--- src/rtl/instr_fetch.sv ---
// Instruction fetch stage: one-outstanding-request fetcher feeding a 2-entry
// {instr, pc} buffer toward decode, with redirect flush and stale-ack discard.
module instr_fetch #(
  parameter logic [31:0] RESET_PC = 32'h0000_0000
) (
  input  logic        clk,
  input  logic        rst_n,
  output logic        imem_req,
  output logic [31:0] imem_addr,
  input  logic        imem_ack,
  input  logic [31:0] imem_rdata,
  output logic        instr_valid,
  output logic [31:0] instr,
  output logic [31:0] instr_pc,
  input  logic        instr_ready,
  input  logic        redirect,
  input  logic [31:0] redirect_pc
);
  typedef enum logic [1:0] {IDLE, REQ, FLUSH} state_t;

  state_t      r_state;
  state_t      w_state_nxt;
  logic        r_started;
  logic        r_imem_req;
  logic [31:0] r_imem_addr;
  logic [31:0] r_fetch_pc;
  logic [31:0] w_fetch_pc_nxt;
  logic [31:0] w_redirect_pc;
  logic [63:0] r_fifo [2];
  logic        r_wr_ptr;
  logic        r_rd_ptr;
  logic [1:0]  r_count;
  logic [1:0]  w_count_nxt;
  logic        w_push;
  logic        w_pop;
  logic        w_load_addr;

  assign w_redirect_pc = {redirect_pc[31:2], 2'b00};
  assign w_push        = (r_state == REQ) & imem_ack & ~redirect;
  assign w_pop         = (r_count != 2'd0) & instr_ready;

  always_comb begin
    w_count_nxt = r_count + {1'b0, w_push} - {1'b0, w_pop};
    if (redirect) w_count_nxt = 2'd0;
  end

  // fetch_pc always equals imem_addr while in REQ, so +4 advances past the acked word
  always_comb begin
    w_state_nxt    = r_state;
    w_fetch_pc_nxt = r_fetch_pc;
    w_load_addr    = 1'b0;
    if (redirect) w_fetch_pc_nxt = w_redirect_pc;
    case (r_state)
      IDLE: begin
        if (r_started && (r_count != 2'd2) && !redirect) begin
          w_state_nxt = REQ;
          w_load_addr = 1'b1;
        end
      end
      REQ: begin
        if (imem_ack) begin
          if (!redirect) w_fetch_pc_nxt = r_fetch_pc + 32'd4;
          if (w_count_nxt != 2'd2) begin
            w_state_nxt = REQ;
            w_load_addr = 1'b1;
          end else begin
            w_state_nxt = IDLE;
          end
        end else if (redirect) begin
          w_state_nxt = FLUSH;
        end
      end
      FLUSH: begin
        if (imem_ack) begin
          w_state_nxt = REQ;
          w_load_addr = 1'b1;
        end
      end
      default: w_state_nxt = IDLE;
    endcase
  end

  // r_started delays the first request by one cycle after reset release
  always_ff @(posedge clk) begin
    if (!rst_n) begin
      r_state     <= IDLE;
      r_started   <= 1'b0;
      r_fetch_pc  <= RESET_PC;
      r_imem_req  <= 1'b0;
      r_imem_addr <= RESET_PC;
      r_count     <= 2'd0;
      r_wr_ptr    <= 1'b0;
      r_rd_ptr    <= 1'b0;
    end else begin
      r_state    <= w_state_nxt;
      r_started  <= 1'b1;
      r_fetch_pc <= w_fetch_pc_nxt;
      r_imem_req <= (w_state_nxt != IDLE);
      if (w_load_addr) r_imem_addr <= w_fetch_pc_nxt;
      r_count <= w_count_nxt;
      if (redirect) begin
        r_wr_ptr <= 1'b0;
        r_rd_ptr <= 1'b0;
      end else begin
        if (w_push) r_wr_ptr <= ~r_wr_ptr;
        if (w_pop)  r_rd_ptr <= ~r_rd_ptr;
      end
    end
  end

  always_ff @(posedge clk) begin
    if (w_push) r_fifo[r_wr_ptr] <= {imem_rdata, r_imem_addr};
  end

  assign imem_req            = r_imem_req;
  assign imem_addr           = r_imem_addr;
  assign instr_valid         = (r_count != 2'd0);
  assign {instr, instr_pc}   = r_fifo[r_rd_ptr];
endmodule

--- config.mk ---
export PLATFORM = ihp-sg13g2
export DESIGN_NAME = instr_fetch
export DESIGN_NICKNAME = d
export VERILOG_FILES = /design/src/rtl/instr_fetch.sv
export SDC_FILE = /design/constraint.sdc
export NUM_CORES = 1
export LEC_CHECK = 0
export ABC_CLOCK_PERIOD_IN_PS = 1500
export CAP_MARGIN = 0
export CORE_MARGIN = 20
export CORE_UTILIZATION = 60
export DETAILED_ROUTE_END_ITERATION = 10
export DONT_BUFFER_PORTS = 1
export HOLD_SLACK_MARGIN = 0.15
export MAX_ROUTING_LAYER = Metal4
export PLACE_DENSITY = 0.79
export SKIP_LAST_GASP = 1
export SLEW_MARGIN = 20
export SYNTH_ARGS = -nofsm -noshare
export SYNTH_HDL_FRONTEND = slang
export SYNTH_SLANG_ARGS = --single-unit
export TNS_END_PERCENT = 100
--- constraint.sdc ---
create_clock -name clk -period 1.5 [get_ports clk]
set_input_delay 0.15 -clock clk [delete_from_list [all_inputs] [get_ports clk]]
set_output_delay 0.15 -clock clk [all_outputs]
set_load 0.005 [all_outputs]
==> results.md, run 1 <==
* Warning count from the yosys run at 1
* Initial DRC Count at roughly 320
* Max_cap viols at 0
* Worst reg2reg startpoint: r_count[1]$_SDFF_PN0_
* # setup viols final at 0
* DRC at 0
* DRT Pass-1 Iters at 5
* Fillers at around 970
* Worst-path maximum fanout at 8
* Clk sinks at between 200 and 250
* Post-synthesis compound-gate area fraction at under 10%
* Final min period at 1.47 ns
* Dpl hpwl at 23.6 mm
* Worst slew margin at between 80% and 90%
* Post-DRT Antenna Nets at 0
* Clock skew at between 0.004 and 0.005 ns
* Fin crit share at a little over nine tenths
* Crit Path Class: flip-flop to flip-flop
* Metal2 Use GR at between 20% and 30%
* Initial Utilization at roughly 62%
* Yosys cell types at 32
* Slowest cell on crit path: dlygate4sd3_1
* Cell area after layout at between 0.02 and 0.025 mm²
* Area grow syn2layout at 27.3%
* Routed WL per cell at around 31 µm
* Slowest Stage Delay on Critical Path at ~0.41 ns
* Worst-path cell chain: nor2b_2, a22oi_1, o21ai_1, nand2_1, buf_4, o21ai_1, dlygate4sd3_1, inv_1
* Largest family of logic cells by synthesized area: multiplexers
* CP endpoint kind: flip-flop
* Worst setup margin at 0.0306 ns
* N_taps at 0
* GRT overflow at 0
* Crit path launch type: flip-flop
* Min-Delay Path Class: primary input to flip-flop
* Post-DR vias/cell at approximately 6
* Hold path startpoint: redirect
* Cts bufs inserted at 31
* Average footprint of a synthesized cell at 22.2 µm²
* Leakage at 0.539 µW
* Setup WS pre-CTS at around 0.042 ns
* Antenna diode count at 0
* # H-tree levels at 2
* GR peak layer: Metal2
* Multi-input logic area at about 0.0064 mm²
* Grt Metal4 use at less than 1%
* Total Wirelength at approximately 34 mm
* Post-synthesis mux area share at 21.2%
* Metal3 Usage GRT at 15.0%
* PwrDens at 647 mW/mm²
* Endpoints failing hold at 0
* Routability cong. at 0.652
* Synthesized flop and latch total at 201
* CTS clock-pin slew for the worst setup and hold paths at about 0.030 ns
* CTS Root Cell: buf_8
* WP data arrival at around 1.7 ns
* Synth Instances at ~750
* Initial antenna violation count at 0
* Die Area at between 0.04 and 0.05 mm²
* Simple-Gate Fraction of Synth Area at between 10% and 20%
* Clock latency on the worst-skew pair at 0.30 ns
* Slew Viols, Final at 0
* Status: complete, no violations
* Max Fclk at a little under 700 MHz
* First-pass GRT wire length at approximately 51 mm
* Overall routing resource usage at around 14%
* Nets at approximately 1200
* Crit-path most repeated cell: o21ai_1
* # rows at between 40 and 50
* Critical path origin: r_count[1]$_SDFF_PN0_
* Pin count of the biggest net entering global routing at 40
* Register area at 0.00985 mm²
* TritonCTS clock tree: built
* Actual slew at the worst max-slew pin at 0.263 ns
* Port Buffers at 0
* Die span in y at around 210 µm
* Worst vdd ir at roughly 0.0084 V
* Max clock buf depth at 3
* Post-synthesis xor/xnor area fraction at 2.34%
* Max-fanout violation count at 0
* Area post-placement at 0.0185 mm²
* Layout cell share with drive strength beyond 1 at 6.94%
* Core footprint at about 0.027 mm²
* WP data required at 1.68 ns
* Chip Width at slightly above 200 µm
* Seq/Total Area, Yosys at approximately 60%
* Syn Std Cell Area at between 0.015 and 0.02 mm²
* Via count at around 6500
* I/O pin count at 167
* Vias in the first global route at ~6800
-- cell usage after synthesis (all sizes together) --
| library cell | number | area (µm²) |
|---|---|---|
| and2 | 21 | 191 |
| and4 | 4 | 58.1 |
| and3 | 17 | 216 |
| nor3 | 12 | 116 |
| or4 | 1 | 14.5 |
| a21oi | 17 | 165 |
| inv | 13 | 70.8 |
| nor2 | 31 | 225 |
| dfrbpq | 201 | 9850 |
| xor2 | 11 | 160 |
| nand2 | 45 | 327 |
| mux2 | 196 | 3560 |
| nand2b | 10 | 90.7 |
| o21ai | 41 | 372 |
| or3 | 2 | 25.4 |
| nor4 | 9 | 109 |
| buf | 52 | 432 |
| a22oi | 1 | 10.8 |
| xnor2 | 16 | 232 |
| nand4 | 9 | 98.0 |
| a21o | 14 | 178 |
| nor2b | 5 | 45.4 |
| nand3b | 1 | 12.7 |
| or2 | 2 | 18.1 |
| tiehi | 1 | 7.26 |
| nand3 | 22 | 200 |
-- timing repair --
action                                 CTS  global route
endpoints found under the hold margin  137             0
pin swaps                                1             6
gates resized for setup                  0            15
hold buffers                            75             0
setup endpoints to repair                2            43
setup buffers                            2             4
-- sequential cells by signal, indices dropped and copies added, names as in the netlist, 2 cells and up, named ones only --
register,cells
r_fetch_pc,32
r_fifo,128
imem_addr,32
r_state,2
r_count,2
-- layout make-up --
cell class | count | share of cell area (%)
Timing Repair Buffer | 158 | 9.80
Tie cell | 201 | 6.83
Clock buffer | 34 | 6.71
Clock inverter | 1 | 0.0255
Multi-Input combinational cell | 487 | 30.2
Sequential cell | 201 | 46.1
Inverter | 13 | 0.331
-- path summary, 6_finish.rpt --
| kind | to | slack [ns] | depth (start not counted) |
|---|---|---|---|
| max | imem_req$_SDFF_PN0_ | 0.03 | 8 |
| min | r_fifo[0][59]$_DFFE_PP_ | 0.16 | 3 |
| max reg2reg | imem_req$_SDFF_PN0_ | 0.03 | 8 |
| min reg2reg | r_fetch_pc[0]$_SDFF_PN0_ | 0.27 | 1 |
-- worst max-delay path, delay by kind of cell, from the launching register on --
family | cells | cell delay (ns)
DFF | 1 | 0.21
AOI/OAI and AO/OA | 3 | 0.34
buffers and inverters | 3 | 0.57
and+or+nand+nor | 2 | 0.24
-- where the power goes --
part           switching (µW)  total (µW)  internal, µW
Clock                    1530        4570          3040
Combinational             471        1060           589
Sequential                231        8190          7960
Total                    2230       13800         11600
-- placed cells by master, fill, tap and decap left out, drive strengths merged, types with 2 or more instances in the layout --
cell and instances:
inv 14, nand2b 10, a21oi 17, o21ai 41, and2 21, nand2 45
nand3 22, xor2 11, nor4 9, xnor2 16, mux2 196, or2 2
and3 17, nand4 9, tiehi 201, buf 117, or3 2, nor2 31
dfrbpq 201, nor2b 5, a21o 14, dlygate4sd3 74, and4 4, nor3 12
-- stage by stage --
| step | setup TNS, ns | hold WS, ns | utilization, % | power, µW | std cells |
|---|---|---|---|---|---|
| after floorplan | 0 | 0.182 | - | 8850 | 954 |
| after global placement | 0 | 0.197 | 68.2 | 9060 | 967 |
| after detailed placement | 0 | 0.199 | 68.2 | 9110 | 967 |
| after CTS | 0 | 0.155 | 78.0 | 13800 | 1079 |
| after global routing | -0.0820 | 0.157 | 78.6 | 14200 | 1095 |
| final | 0 | 0.159 | 78.6 | 13800 | 1095 |
-- logic make-up (layout without fill, tap and decap cells) --
family | after synthesis | after routing
multiplexers | 196 | 196
XOR/XNOR | 27 | 27
flip-flops | 201 | 201
other | 1 | 201
AO/OA/AOI/OAI | 73 | 73
buffers and inverters | 65 | 206
AND/OR/NAND/NOR | 191 | 191
-- layer usage --
metal   up-vias  routed length, µm
Metal1     3278                  -
Metal2     3036              18600
Metal3      196              14300
Metal4        0               1400
Metal5        -                  0
(Power assumes the default switching activity.)
==> run 2: changes to the inputs <==
--- a/config.mk
+++ b/config.mk
@@ -7,7 +7,7 @@
 export LEC_CHECK = 0
 export ABC_CLOCK_PERIOD_IN_PS = 1500
 export CAP_MARGIN = 0
-export CORE_MARGIN = 20
+export CORE_MARGIN = 25
 export CORE_UTILIZATION = 60
 export DETAILED_ROUTE_END_ITERATION = 10
 export DONT_BUFFER_PORTS = 1
==> results.md, run 2 (same netlist as run 1, synthesis figures left out) <==
* Via count at 6564 (+0.83%)
* Area post-placement at 0.0184 mm² (-0.44%)
* GRT overflow at 0 (unchanged)
* Antenna diode count at 0 (unchanged)
* WHS Endpoint: imem_addr[25]$_SDFFE_PN0P_
* Max clock buf depth at 3 (unchanged)
* Pin count of the biggest net entering global routing at 42 (+5.0%)
* Hold path startpoint: rst_n
* Actual slew at the worst max-slew pin at 0.248 ns (-0.0147 ns)
* Core footprint at 0.0271 mm² (-0.29%)
* Fillers at 911 (-5.8%)
* Clock latency on the worst-skew pair at 0.30 ns (about the same)
* RSZ-0062 raised after global routing: yes
* PwrDens at 643 mW/mm² (-0.67%)
* Clk sinks at 201 (unchanged)
* R2R Setup Slk at -0.0001 ns (-0.03 ns)
* CP endpoint kind: flip-flop
* Post-DRT Antenna Nets at 0 (unchanged)
* Port Buffers at 0 (unchanged)
* Slew Viols, Final at 0 (unchanged)
* Fin crit share at 100% (+2.1 points)
* Most frequent cells in the layout: tiehi (201), dfrbpq_1 (200), mux2_1 (196)
* TritonCTS clock tree: built
* Crit Path Class: flip-flop to flip-flop
* Cell area after layout at 0.0216 mm² (+1.0%)
* Nets at 1174 (+1.0%)
* N_taps at 0 (unchanged)
* Min-Delay Path Class: primary input to flip-flop
* CTS clock-pin slew for the worst setup and hold paths at 0.03 ns (about the same)
* # setup viols final at 1 (+1)
* DRT Pass-1 Iters at 4 (-1)
* Total Wirelength at 35.7 mm (+4.1%)
* Hold slack final at 0.166 ns (+0.00629 ns)
* Largest Register: r_fifo
* WP data arrival at 1.67 ns (+0.02 ns)
* Setup WS pre-CTS at -0.216 ns (-0.258 ns)
* Worst slew margin at 90.1% (+0.59 points)
* Routed WL per cell at 32.3 µm (+3.0%)
* CTS Root Cell: buf_8
* Metal4 routed WL at 1.43 mm (+2.6%)
* Clock skew at 0.00597 ns (+0.00104 ns)
* Commonest non-fill, non-tap cell in the layout: tiehi
* Status: complete, but fails checks
* # H-tree levels at 2 (unchanged)
* Failing checks: negative setup slack
* Post-DR vias/cell at 5.93 (-0.26%)
* Overall routing resource usage at 13.1% (-1.2 points)
* Layout cell share with drive strength beyond 1 at 7.86% (+0.92 points)
* Worst r2r dst: imem_addr[10]$_SDFFE_PN0P_
* Final non-filler cell total at 1107 (+1.1%)
* Metal3 wire len at 14.9 mm (+4.2%)
* Max_cap viols at 0 (unchanged)
* # rows at 43 (unchanged)
* Worst vdd ir at 0.00741 V (-11%)
* Final min period at 1.50 ns (+0.0308 ns)
* Final total power at 13900 µW (+0.36%)
* Initial DRC Count at 431 (+33%)
* Vias in the first global route at 6713 (-1.7%)
* Placed Cells incl. Taps at 961 (-0.62%)
* Die Area at 0.0472 mm² (+9.9%)
* Routability cong. at 0.655 (+0.54%)
* DRC at 0 (unchanged)
* Die span in y at 217 µm (+4.8%)
* Worst reg2reg startpoint: r_state[1]$_SDFF_PN0_
* Initial antenna violation count at 0 (unchanged)
* Leakage at 0.531 µW (-1.5%)
* Reg2reg path depth at 9 (+1)
* WP data required at 1.67 ns (about the same)
* Dpl hpwl at 24.5 mm (+3.8%)
* I/O pin count at 167 (unchanged)
* Hold depth at 3 (unchanged)
* Endpoints failing hold at 0 (unchanged)
* Crit path launch type: flip-flop
* Worst-path maximum fanout at 6 (-2)
* Initial Utilization at 62.0% (+0.18 points)
* Cts bufs inserted at 31 (unchanged)
* Wire length on Metal2 at 19.4 mm (+4.2%)
* Max-fanout violation count at 0 (unchanged)
* Highest metal used: Metal4
* Chip Width at 217 µm (+4.8%)
* Max reg flops at 128 (unchanged)
* First-pass GRT wire length at 51.6 mm (+1.9%)
* Worst setup margin at -0.000122 ns (-0.0308 ns)
* Max Fclk at 667 MHz (-2.1%)
* Area grow syn2layout at 28.6%
[run 2: how the worst max path moves through the flow]
stage                     slack (ns)  depth (start not counted)                startpoint                    endpoint
after global placement         -0.16                          6     r_state[1]$_SDFF_PN0_     r_fifo[0][47]$_DFFE_PP_
after global routing           -0.10                          9     r_state[1]$_SDFF_PN0_  imem_addr[10]$_SDFFE_PN0P_
after floorplan                 0.15                          8  r_fetch_pc[2]$_SDFF_PN0_  imem_addr[31]$_SDFFE_PN0P_
after detailed placement       -0.22                          6     r_state[1]$_SDFF_PN0_      r_fifo[0][4]$_DFFE_PP_
after CTS                     -0.007                          6     r_state[1]$_SDFF_PN0_      r_fifo[0][4]$_DFFE_PP_
final                        -0.0001                          9     r_state[1]$_SDFF_PN0_  imem_addr[10]$_SDFFE_PN0P_
[run 2: final cells by class]
class,count,area [µm²],share of cell area (%)
clock buffers,34,1430,6.64
clock inverters,1,5.44,0.0252
inverters,13,72.6,0.336
multi-input cells,487,6470,30.0
flip-flops and latches,201,9850,45.7
tie cells,201,1460,6.76
repair buffers,170,2280,10.6
[run 2: worst max-delay path, stage by stage, from the launching register on]
cell and delay (ns):
dfrbpq_1 0.22, nand3b_1 0.15, buf_4 0.12, buf_1 0.09
buf_1 0.12, nor4_1 0.21, xnor2_1 0.14, o21ai_1 0.16
nand2_1 0.09, a21oi_1 0.08
[run 2: per-layer routing]
| layer | GRT usage (%) | vias up |
|---|---|---|
| Metal5 | - | - |
| Metal4 | 0.202 | 0 |
| Metal3 | 14.0 | 217 |
| Metal2 | 24.7 | 3032 |
| Metal1 | - | 3315 |
[run 2: repair_timing]
item	in CTS	in global routing
setup buffers	0	10
endpoints found under the setup margin	62	98
pin swaps	0	6
gates cloned	0	0
resized for setup	3	19
hold buffers	88	1
hold endpoints to repair	137	3
[run 2: power breakdown]
part,internal (µW),switching (µW)
logic,612,491
clock network,3040,1540
registers,7960,235
total,11600,2260
[run 2: stage by stage]
step | TNS (ns) | util [%]
floorplan | 0 | -
global placement | -6.55 | 68.0
detailed placement | -9.04 | 68.0
CTS | -0.00668 | 78.7
global route | -0.437 | 79.7
finish | -0.000122 | 79.7
